[src/rtl/avalon_master_pkg.sv]
// Shared types and constants for the Avalon-MM burst initiator.
package avalon_master_pkg;

  typedef enum logic [1:0] {
    IDLE  = 2'd0,
    WRITE = 2'd1,
    READ  = 2'd2,
    DRAIN = 2'd3
  } master_state_t;

  localparam logic [1:0] BE_ALL_N  = 2'b00;
  localparam logic [1:0] BE_NONE_N = 2'b11;

endpackage

[src/rtl/SyncFifo.sv]
// Synchronous FIFO with occupancy count; push when full and pop when empty are ignored.
module SyncFifo #(
  parameter int unsigned FIFO_WIDTH = 16,
  parameter int unsigned FIFO_DEPTH = 4
) (
  input  logic                               clk,
  input  logic                               rst,
  input  logic                               i_push,
  input  logic [FIFO_WIDTH-1:0]              i_data,
  input  logic                               i_pop,
  output logic [FIFO_WIDTH-1:0]              o_data,
  output logic                               o_empty,
  output logic                               o_full,
  output logic [$clog2(FIFO_DEPTH+1)-1:0]    o_count
);
  localparam int unsigned PTR_W = (FIFO_DEPTH > 1) ? $clog2(FIFO_DEPTH) : 1;
  localparam int unsigned CNT_W = $clog2(FIFO_DEPTH + 1);

  logic [FIFO_WIDTH-1:0] r_mem [FIFO_DEPTH];
  logic [PTR_W-1:0]      r_wr_ptr;
  logic [PTR_W-1:0]      r_rd_ptr;
  logic [CNT_W-1:0]      r_count;
  logic                  w_push;
  logic                  w_pop;

  assign w_push = i_push && (r_count != CNT_W'(FIFO_DEPTH));
  assign w_pop  = i_pop && (r_count != '0);

  function automatic logic [PTR_W-1:0] ptr_inc(input logic [PTR_W-1:0] p);
    return (p == PTR_W'(FIFO_DEPTH - 1)) ? '0 : p + PTR_W'(1);
  endfunction

  // Storage is not reset; only the pointers define validity.
  always_ff @(posedge clk) begin
    if (w_push) r_mem[r_wr_ptr] <= i_data;
  end

  always_ff @(posedge clk or posedge rst) begin
    if (rst) begin
      r_wr_ptr <= '0;
      r_rd_ptr <= '0;
      r_count  <= '0;
    end else begin
      if (w_push) r_wr_ptr <= ptr_inc(r_wr_ptr);
      if (w_pop)  r_rd_ptr <= ptr_inc(r_rd_ptr);
      case ({w_push, w_pop})
        2'b10:   r_count <= r_count + CNT_W'(1);
        2'b01:   r_count <= r_count - CNT_W'(1);
        default: r_count <= r_count;
      endcase
    end
  end

  assign o_data  = r_mem[r_rd_ptr];
  assign o_empty = (r_count == '0);
  assign o_full  = (r_count == CNT_W'(FIFO_DEPTH));
  assign o_count = r_count;

endmodule

[src/rtl/avalon_burst_master.sv]
// Avalon-MM initiator moving a block of 16-bit words between a valid/ready
// stream and a word-addressed slave; reads are credit-limited by the return buffer.
module avalon_burst_master
  import avalon_master_pkg::*;
#(
  parameter int unsigned RX_DEPTH = 4,
  parameter int unsigned ADDR_W   = 32,
  parameter int unsigned LEN_W    = 16
) (
  input  logic              clk,
  input  logic              rst,
  input  logic              cmd_valid,
  output logic              cmd_ready,
  input  logic              cmd_write,
  input  logic [ADDR_W-1:0] cmd_addr,
  input  logic [LEN_W-1:0]  cmd_len,
  output logic              busy,
  output logic              done,
  input  logic [15:0]       wr_data,
  input  logic              wr_valid,
  output logic              wr_ready,
  output logic [15:0]       rd_data,
  output logic              rd_valid,
  input  logic              rd_ready,
  output logic [ADDR_W-1:0] address,
  output logic              read_n,
  output logic              write_n,
  output logic [15:0]       writeData,
  output logic [1:0]        byteEnable_n,
  input  logic [15:0]       readData,
  input  logic              waitrequest,
  input  logic              readdatavalid
);
  localparam int unsigned CNT_W  = $clog2(RX_DEPTH + 1);
  localparam int unsigned CRED_W = CNT_W + 1;

  master_state_t     r_state, w_state_nxt;
  logic [ADDR_W-1:0] r_addr, w_addr_nxt;
  logic [LEN_W-1:0]  r_remain, w_remain_nxt;
  logic [CNT_W-1:0]  r_outst, w_outst_nxt;
  logic              r_busy, w_busy_nxt;
  logic              r_done, w_done_nxt;

  logic              w_wr_xfer, w_rd_issue, w_rd_accept, w_ret, w_pop;
  logic              w_fifo_empty, w_fifo_full;
  logic [CNT_W-1:0]  w_fifo_count;
  logic [CRED_W-1:0] w_credit;
  logic              w_write_n, w_read_n;

  // In-flight reads plus buffered words may never exceed the buffer depth.
  assign w_credit    = CRED_W'(r_outst) + CRED_W'(w_fifo_count);
  assign w_rd_issue  = (r_state == READ) && (r_remain != '0) && (w_credit < CRED_W'(RX_DEPTH));
  assign w_rd_accept = w_rd_issue && !waitrequest;
  assign w_wr_xfer   = (r_state == WRITE) && wr_valid && !waitrequest;
  assign w_ret       = readdatavalid && ((r_state == READ) || (r_state == DRAIN));
  assign w_pop       = !w_fifo_empty && rd_ready;

  always_ff @(posedge clk or posedge rst) begin
    if (rst) begin
      r_state  <= IDLE;
      r_addr   <= '0;
      r_remain <= '0;
      r_outst  <= '0;
      r_busy   <= 1'b0;
      r_done   <= 1'b0;
    end else begin
      r_state  <= w_state_nxt;
      r_addr   <= w_addr_nxt;
      r_remain <= w_remain_nxt;
      r_outst  <= w_outst_nxt;
      r_busy   <= w_busy_nxt;
      r_done   <= w_done_nxt;
    end
  end

  always_comb begin
    w_state_nxt  = r_state;
    w_addr_nxt   = r_addr;
    w_remain_nxt = r_remain;
    w_outst_nxt  = r_outst;
    w_busy_nxt   = r_busy;
    w_done_nxt   = 1'b0;

    if (w_rd_accept && !w_ret)      w_outst_nxt = r_outst + CNT_W'(1);
    else if (!w_rd_accept && w_ret) w_outst_nxt = r_outst - CNT_W'(1);

    case (r_state)
      IDLE: begin
        if (cmd_valid) begin
          w_addr_nxt   = cmd_addr;
          w_remain_nxt = cmd_len;
          if (cmd_len == '0) begin
            w_done_nxt = 1'b1;
          end else begin
            w_busy_nxt  = 1'b1;
            w_state_nxt = cmd_write ? WRITE : READ;
          end
        end
      end
      WRITE: begin
        if (w_wr_xfer) begin
          w_addr_nxt   = r_addr + ADDR_W'(1);
          w_remain_nxt = r_remain - LEN_W'(1);
          if (r_remain == LEN_W'(1)) begin
            w_state_nxt = IDLE;
            w_busy_nxt  = 1'b0;
            w_done_nxt  = 1'b1;
          end
        end
      end
      READ: begin
        if (w_rd_accept) begin
          w_addr_nxt   = r_addr + ADDR_W'(1);
          w_remain_nxt = r_remain - LEN_W'(1);
          if (r_remain == LEN_W'(1)) w_state_nxt = DRAIN;
        end
      end
      DRAIN: begin
        if ((r_outst == '0) && w_fifo_empty) begin
          w_state_nxt = IDLE;
          w_busy_nxt  = 1'b0;
          w_done_nxt  = 1'b1;
        end
      end
      default: w_state_nxt = IDLE;
    endcase
  end

  SyncFifo #(
    .FIFO_WIDTH(16),
    .FIFO_DEPTH(RX_DEPTH)
  ) u_rx_fifo (
    .clk    (clk),
    .rst    (rst),
    .i_push (w_ret && !w_fifo_full),
    .i_data (readData),
    .i_pop  (w_pop),
    .o_data (rd_data),
    .o_empty(w_fifo_empty),
    .o_full (w_fifo_full),
    .o_count(w_fifo_count)
  );

  // Avalon strobes follow the stream/credit state directly so a stalled
  // request stays asserted with the same address until accepted.
  assign w_write_n    = !((r_state == WRITE) && wr_valid);
  assign w_read_n     = !w_rd_issue;
  assign write_n      = w_write_n;
  assign read_n       = w_read_n;
  assign address      = r_addr;
  assign writeData    = (r_state == WRITE) ? wr_data : '0;
  assign byteEnable_n = (!w_write_n || !w_read_n) ? BE_ALL_N : BE_NONE_N;
  assign wr_ready     = (r_state == WRITE) && !waitrequest;
  assign rd_valid     = !w_fifo_empty;
  assign cmd_ready    = (r_state == IDLE);
  assign busy         = r_busy;
  assign done         = r_done;

endmodule
[config.mk]
export PLATFORM = ihp-sg13g2
export DESIGN_NAME = avalon_burst_master
export DESIGN_NICKNAME = d
export VERILOG_FILES = /design/src/rtl/avalon_master_pkg.sv /design/src/rtl/SyncFifo.sv /design/src/rtl/avalon_burst_master.sv
export SDC_FILE = /design/constraint.sdc
export NUM_CORES = 1
export LEC_CHECK = 0
export ABC_AREA = 1
export ABC_CLOCK_PERIOD_IN_PS = 3200
export BUFFER_PORTS_ARGS = -buffer_cell sg13g2_buf_4
export CAP_MARGIN = 20
export CORE_MARGIN = 20
export CORE_UTILIZATION = 25
export CTS_CLUSTER_SIZE = 7
export DETAILED_ROUTE_END_ITERATION = 12
export HOLD_SLACK_MARGIN = 0.03
export PLACE_DENSITY_LB_ADDON = 0.25
export SLEW_MARGIN = 10
export SYNTH_ARGS = -nofsm -noshare
export SYNTH_HDL_FRONTEND = slang
export SYNTH_SLANG_ARGS = --single-unit
[constraint.sdc]
create_clock -name clk -period 3.2 [get_ports clk]
set_input_delay 0.16 -clock clk [delete_from_list [all_inputs] [get_ports clk]]
set_output_delay 0.16 -clock clk [all_outputs]
set_load 0.005 [all_outputs]
# == Word level (Yosys, flattened, before mapping) ==
# Memories as Yosys holds them, arrays and structs flattened.
# Cells that the tools add are included.
# word_totals
ff_bits,62
ramBits,64
in_bits,88
output_inout_bits,73
wordCells,111
n_memories,1
# op_classes
add_sub_neg,9
order_cmp,1
n_eq_ne,17
muxes,38
reduce_logical,36
# memory_table
memory,words,word_bits,read_ports,rd_ports_with_merged_regs,write_ports,line_no,source
u_rx_fifo.r_mem,4,16,1,0,1,SyncFifo.sv:19,logic [FIFO_WIDTH-1:0] r_mem [FIFO_DEPTH];
# op_table
cell,count
32-bit two-way mux,3
32-bit one-hot mux with 3 select lines,1
16-bit two-way mux,4
16-bit one-hot mux with 3 select lines,1
"32-bit by 1-bit adder with 32-bit output, second input constant",1
2-bit two-way mux,11
"16-bit by 1-bit == test with 1-bit output, second input constant",1
16-bit logical NOT,1
16-bit nonzero test,1
"16-bit by 1-bit subtractor with 16-bit output, second input constant",1
1-bit logical AND,14
1-bit two-way mux,12
"2-bit == test, second input constant",5
3-bit nonzero test,3
"2-bit inequality test, second input constant",4
2-bit one-hot mux with 4 select lines,1
1-bit logical NOT,7
7-bit AND reduction,1
"3-bit by 1-bit adder with 3-bit output, second input constant",2
3-bit logical NOT,2
3-bit two-way mux,2
"2-bit by 1-bit inequality test with 1-bit output, second input constant",3
1-bit one-hot mux with 3 select lines,2
3-bit one-hot mux with 2 select lines,1
12 further kinds,17

# == Logic depth before layout (Yosys ltp) ==
# Gate-level depths: netlist of run 1.
# logic_depth
depth_word,8
depth_mapped,23

# == Hierarchy ==
# From an unflattened synthesis of run 1, not the netlist that was laid out.
# unflattened
cells_unflattened,856
area_unflattened_um2,12405.9
# modules_own_cells
module,n_inst,cells_per_inst,area_each_um2
avalon_burst_master,1,493,6409.9
SyncFifo,1,363,5996.0

# == Least setup slack after synthesis of run 1 ==
# OpenSTA, ideal clock, no wires.
# synth_path
path_type,register to register
start,"reg r_addr[0], in the netlist address[0]"
end,"reg r_addr[31], in the netlist address[31]"
t_arrival_ps,2138
slack_ps,944
stages_incl_launch_ff,18
n_path_buf,0
period_less_slack_ps,2256
path_cell_list,dfrbpq_1 > nand2_2 > nor3_2 > nand4_1 > nor3_2 > nand4_1 > nor3_2 > nand4_1 > nor3_2 > nand3_1 > nor3_2 > nand3_1 > nor3_2 > nand2_1 > nand2_1 > nand3_1 > nand2_1 > nand2_2
# synth_between
elab_chain_len,3
# synth_lines
element,line_no,source
start: declaration,avalon_burst_master.sv:38,"logic [ADDR_W-1:0] r_addr, w_addr_nxt;"
start signal: assignment,avalon_burst_master.sv:68,r_addr <= w_addr_nxt;
32-bit by 1-bit adder with 32-bit output (*),"avalon_burst_master.sv:102, avalon_burst_master.sv:113",
32-bit two-way mux (on tied branches),"avalon_burst_master.sv:112, avalon_burst_master.sv:101",
32-bit one-hot mux with 3 select lines (*),avalon_burst_master.sv:87,case (r_state)
# Every way passes the cells marked *; elsewhere a longest branch is shown, timed or not. The select of a mux whose other input is x is not followed.
# A chain may end at the register's enable or synchronous reset.

# == Worst setup path in the final report of run 1 ==
# Same ends and word-level chain as after synthesis.

==> results of run 1 <==
==> sequential cells by signal, summed over array words and instances, names as in the netlist <==
| name | count |
|---|---|
| u_rx_fifo.r_rd_ptr | 2 |
| u_rx_fifo.o_count | 3 |
| r_outst | 3 |
| r_remain | 16 |
| address | 32 |
| u_rx_fifo.r_mem | 64 |
| u_rx_fifo.r_wr_ptr | 2 |
| busy | 1 |
| done | 1 |
| r_state | 2 |
==> report_power, final <==
part,switching (µW),total (µW),internal [µW]
clock,614,2100,1480
sequential,336,3500,3170
combinational,1480,2670,1190
total,2430,8270,5840
==> layout make-up <==
| type | count | area [µm²] | area share |
|---|---|---|---|
| Sequential cell | 126 | 6170 | 0.356 |
| Timing Repair Buffer | 272 | 3520 | 0.203 |
| Clock buffer | 49 | 1500 | 0.0867 |
| Multi-Input combinational cell | 587 | 5150 | 0.297 |
| Inverter | 95 | 524 | 0.0302 |
| Tie cell | 64 | 464 | 0.0268 |
| Clock inverter | 2 | 10.9 | 0.000627 |
==> path summary, 6_finish.rpt <==
check / from / endpoint / slack [ns] / cells after the start
max: address[0] / address[31] / 0.50 / 17
min: cmd_len[11] / r_remain[11] / 0.05 / 3
max reg2reg: address[0] / address[31] / 0.50 / 17
min reg2reg: u_rx_fifo.r_wr_ptr[0] / u_rx_fifo.r_wr_ptr[0] / 0.28 / 1
max in group asynchronous: rst / address[30] / 2.43 / 5
min in group asynchronous: rst / u_rx_fifo.r_rd_ptr[1] / 0.25 / 3
==> cell families (layout without fill, tap and decap cells) <==
logic type,Yosys count,after routing,share of synthesized area
flops,126,126,0.505
buf+inv,140,418,0.0729
mux,1,1,0.00148
xor+xnor,15,15,0.0178
compound gates,247,247,0.189
simple gates,324,324,0.213
other cells,1,64,0.000594
==> worst register-to-register path, delay by kind of cell (launching register included) <==
family	cells	stage delay (ns)
simple gates	17	2.32
flops	1	0.25
==> layer usage <==
layer   up-vias  wire length [µm]  GRT usage
Metal4        0               355          0
Metal3       55             13300     0.0955
Metal5        -                 0          0
Metal2     2859             15900      0.141
Metal1     3539                 -          -
==> metrics by stage <==
stage	total power, µW	utilization	area (µm²)	setup WS, ns
after floorplan	4980	-	12700	0.944
after global placement	6200	0.318	15200	0.607
after detailed placement	6200	0.318	15200	0.514
after CTS	8360	0.365	17400	0.511
after global routing	8830	0.365	17400	0.156
final	8270	0.365	17400	0.503
==> layout by cell type (no fill, tap or decap), types with 19 or more instances in the layout <==
| master | instances |
|---|---|
| a21oi_1 | 81 |
| a22oi_1 | 28 |
| buf_1 | 68 |
| buf_4 | 160 |
| buf_8 | 33 |
| dfrbpq_1 | 126 |
| dlygate4sd3_1 | 42 |
| inv_1 | 95 |
| nand2_1 | 185 |
| nand3_1 | 19 |
| nor2_1 | 53 |
| nor2b_1 | 21 |
| o21ai_1 | 131 |
| tiehi | 64 |
==> flow_summary.toml, run 1 <==
[critical_path]
crit_buf_inv = 0
cpPeakStageDelay_ns = 0.28
required_ns = 3.45
cp_cell_sequence = "nand2_2 -> nor3_2 -> nand4_1 -> nor3_2 -> nand4_1 -> nor3_2 -> nand4_1 -> nor3_2 -> nand3_1 -> nor3_2 -> nand3_1 -> nor3_2 -> nand2_1 -> nand2_1 -> nand3_1 -> nand2_1 -> nand2_2"
cp-end-kind = "flop"
critical-path-top-delay-family = "simple AND/OR/NAND/NOR gates"
critPathKind = "reg2reg"
arrival_ns = 2.95
crit_path_max_fanout = 6
start_kind = "flop"
crit_top_cell = "nor3_2"
worst_path_max_delay_cell = "nand4_1"

[global_route]
gr-total-overflow = 0
gr-usage-all-layers = 0.0579
grt_max_degree = 17
grt_pass1_vias = 6929
grt_pass1_wl_mm = 46.4
antenna_found_initial = 0

[routing]
dr.pass1.iters = 4
final_antenna_net_count = 0
viasPerCell = 5.40
vias = 6453
wl_per_cell_um = 24.7
drt_iter0_drc = 207
routed_wl_mm = 29.5
drc = 0

[timing]
fanout_violations = 1
finClkSkew_ns = 0.00852
fin_setup_tns_ns = 0
layout_min_cycle_time_ns = 2.70
holdWs_ns = 0.0467
tightest_slew_ns = 0.339
setup_violations = 0
fmax_mhz = 371
slew_viol_final = 0
min_period_over_period = 0.843
hold_violations = 0
maxSlewHeadroom = 0.865
rsz0062_at_grt = "no"

[floorplan]
well_tap_count = 0
num_rows = 57
dieHeight_um = 261
dieArea_um2 = 68200
start_util = 0.257
core_area_um2 = 47600
io_pins = 161
fp.dieW_um = 261

[hold_path]
min_path_type = "in2reg"

[place]
gp_congestion = 0.552
numPortBuffers = 160
dp_hpwl_mm = 23.4
dp.cells = 1102

[clock_tree]
insertion_delay_ns = 0.37
htree_levels = 5
cts_setup_buffers = 0
cts_resized = 0
clock_path_buffers = 3
tritoncts = "done"
path_clk_slew_ns = 0.02
cts_buffers = 49
cts_root_buffer = "buf_8"
cts_hold_buf = 42
cts.sinks = 126

[synthesis]
syn_inst = 854
synth.top_cell.area_share = 0.505
synth.most_common_cell = "nand2_1"
yosys-top-cells-area = "dfrbpq_1 50%, nand2_1 11%, o21ai_1 9.7%, a21oi_1 6.0%, inv_1 4.1%"
synth_top_cells_by_count = "185 x nand2_1, 131 x o21ai_1, 126 x dfrbpq_1, 93 x inv_1, 81 x a21oi_1"
syn_area_um2 = 12200
synth.yosys.seq_area_share = 0.505
avgSynthCellArea_um2 = 14.3
synth_top_cell_by_area = "dfrbpq_1"
synthDistinctLibCells = 30
ys.flop_type = "dfrbpq_1"
yosys_warnings = 1
ys_ff_latch = 126

[outcome]
outcome = "finished with violations"
violations = "fanout limit"

[power_and_ir_drop]
ir_worst_vdd_mv = 18.2
p_leak_uw = 2.01
cellPowerDensity_nw_per_um2 = 477

[layout]
fillers = 3090
nNetsFinal = 1283
antenna_cells = 0
drive_gt1_frac = 0.188
final-instance-count-excl-fill = 1195
synthToLayoutAreaGrowth_pct = 41.9

[job]
maxCapViolCount = 0
Note: power is estimated with default switching activity, not from simulation.
==> inputs of run 2 (changes only) <==
ABC_CLOCK_PERIOD_IN_PS = 2550   (was 3200)
clock period = 2.55 ns   (was 3.2 ns; I/O delays follow)
==> flow_summary.toml, run 2 (synthesized netlist as in run 1, its figures left out) <==
[floorplan]
dieHeight_um = 261
dieArea_um2 = 68200
num_rows = 57
io_pins = 161
start_util = 0.257
fp.dieW_um = 261
core_area_um2 = 47600
well_tap_count = 0

[critical_path]
arrival_ns = 2.64
critical-path-top-delay-family = "simple AND/OR/NAND/NOR gates"
cp_cell_sequence = "nand2_2 -> nor3_2 -> nand4_1 -> nor3_2 -> nand4_1 -> nor3_2 -> nand4_1 -> buf_2 -> nor3_2 -> nand3_1 -> buf_4 -> nor2_2 -> nand2_2 -> nor3_2 -> nand2_2 -> buf_1 -> buf_1 -> nand2_1 -> a21oi_1 -> o21ai_1"
worst_path_max_delay_cell = "dfrbpq_2"
crit_top_cell = "nor3_2"
r2r_slack_ns = 0.15
cp-end-kind = "flop"
crit_path_max_fanout = 4
crit_buf_inv = 4
critPathKind = "reg2reg"
start_kind = "flop"
required_ns = 2.79
cpPeakStageDelay_ns = 0.20

[clock_tree]
tritoncts = "done"
insertion_delay_ns = 0.36
cts_buffers = 49
path_clk_slew_ns = 0.03
htree_levels = 5
cts_root_buffer = "buf_8"
clock_path_buffers = 3
cts.sinks = 126

[timing]
hold_violations = 0
holdWs_ns = 0.0491
tightest_slew_ns = 0.502
layout_min_cycle_time_ns = 2.40
fanout_violations = 1
slew_viol_final = 0
maxSlewHeadroom = 0.800
finClkSkew_ns = 0.00439
min_period_over_period = 0.943
fmax_mhz = 416
rsz0062_at_grt = "yes"
setup_violations = 0

[power_and_ir_drop]
pwr-share-comb = 0.331
power_frac_seq = 0.420
ir_worst_vdd_mv = 7.66
p_leak_uw = 1.98
pwr-share-clk = 0.250
p_sw_uw = 3090
cellPowerDensity_nw_per_um2 = 585
switching_share = 0.294
intPower_uw = 7410

[routing]
final_antenna_net_count = 0
drc = 0
dr.pass1.iters = 4
vias = 6691
wl_per_cell_um = 24.7
drt_iter0_drc = 275
viasPerCell = 5.39
routed_wl_mm = 30.7

[layout]
regMostFlops = "u_rx_fifo.r_mem"
drive_gt1_frac = 0.192
layout_common_cells = "185 x nand2_1, 162 x buf_4, 131 x o21ai_1, 124 x dfrbpq_1, 95 x inv_1"
final_common_cell = "nand2_1"
antenna_cells = 0
nNetsFinal = 1330
utilization = 0.378
synthToLayoutAreaGrowth_pct = 47.0
largest_reg_flops = 64

[global_route]
antenna_found_initial = 0
grt_pass1_wl_mm = 47.4
gr-total-overflow = 0
grt_pass1_vias = 7075
grt_max_degree = 17
gr-usage-all-layers = 0.0594

[job]
maxCapViolCount = 0

[place]
gp_congestion = 0.551
dp_hpwl_mm = 23.8
numPortBuffers = 160

[outcome]
violations = "fanout limit"
outcome = "finished with violations"

[hold_path]
min_path_type = "in2reg"
run 2: worst paths after layout:
path | from | endpoint | cells past startpoint
max | address[1] | address[27] | 20
min | cmd_len[9] | done | 4
max reg2reg | address[1] | address[27] | 20
min reg2reg | u_rx_fifo.r_wr_ptr[0] | u_rx_fifo.r_wr_ptr[0] | 1
max in group asynchronous | rst | u_rx_fifo.o_count[1] | 4
min in group asynchronous | rst | u_rx_fifo.r_wr_ptr[1] | 2
run 2: per-layer routing:
| layer | global-route usage | vias up | routed length [µm] |
|---|---|---|---|
| Metal1 | - | 3621 | - |
| Metal2 | 0.146 | 3013 | 16500 |
| Metal3 | 0.0967 | 57 | 13800 |
| Metal4 | 0 | 0 | 379 |
| Metal5 | 0 | - | 0 |
run 2: worst register-to-register path: stages (launching register included):
cell and delay, ns:
dfrbpq_2 0.20, nand2_2 0.07, nor3_2 0.13, nand4_1 0.18
nor3_2 0.14, nand4_1 0.18, nor3_2 0.15, nand4_1 0.12
buf_2 0.11, nor3_2 0.09, nand3_1 0.10, buf_4 0.10
nor2_2 0.07, nand2_2 0.07, nor3_2 0.16, nand2_2 0.10
buf_1 0.08, buf_1 0.06, nand2_1 0.03, a21oi_1 0.07
o21ai_1 0.08
run 2: power by group through the flow:
stage	combinational [µW]	sequential [µW]	clock, µW
after global placement	3400	4430	0
after detailed placement	3420	4430	0
after CTS	3500	4410	2670
final	3470	4410	2620
after global routing	3940	4490	2770
after floorplan	1960	4290	0
run 2: final cells by class:
| class | instances | area [µm²] |
|---|---|---|
| clock buffers | 49 | 1500 |
| clock inverters | 2 | 10.9 |
| fillers | 3052 | 29600 |
| inverters | 95 | 524 |
| multi-input cells | 587 | 5170 |
| flip-flops and latches | 126 | 6180 |
| tie cells | 64 | 464 |
| repair buffers | 319 | 4120 |
run 2: stage by stage:
step / instance area (µm²) / power (µW) / setup TNS, ns / cells / setup slack, ns
after floorplan: 12700 / 6250 / 0 / 917 / 0.294
after global placement: 15200 / 7830 / 0 / 1109 / 0.140
after detailed placement: 15200 / 7850 / 0 / 1109 / 0.0636
after CTS: 17800 / 10600 / 0 / 1223 / 0.0506
after global routing: 18000 / 11200 / -0.0691 / 1242 / -0.0476
final: 18000 / 10500 / 0 / 1242 / 0.146
run 2: repair_timing:
item / CTS / global route
hold buffers: 63 / 1
setup endpoints to repair: 0 / 32
setup buffers: 0 / 18
gates resized for setup: 0 / 7
hold endpoints to repair: 112 / 1
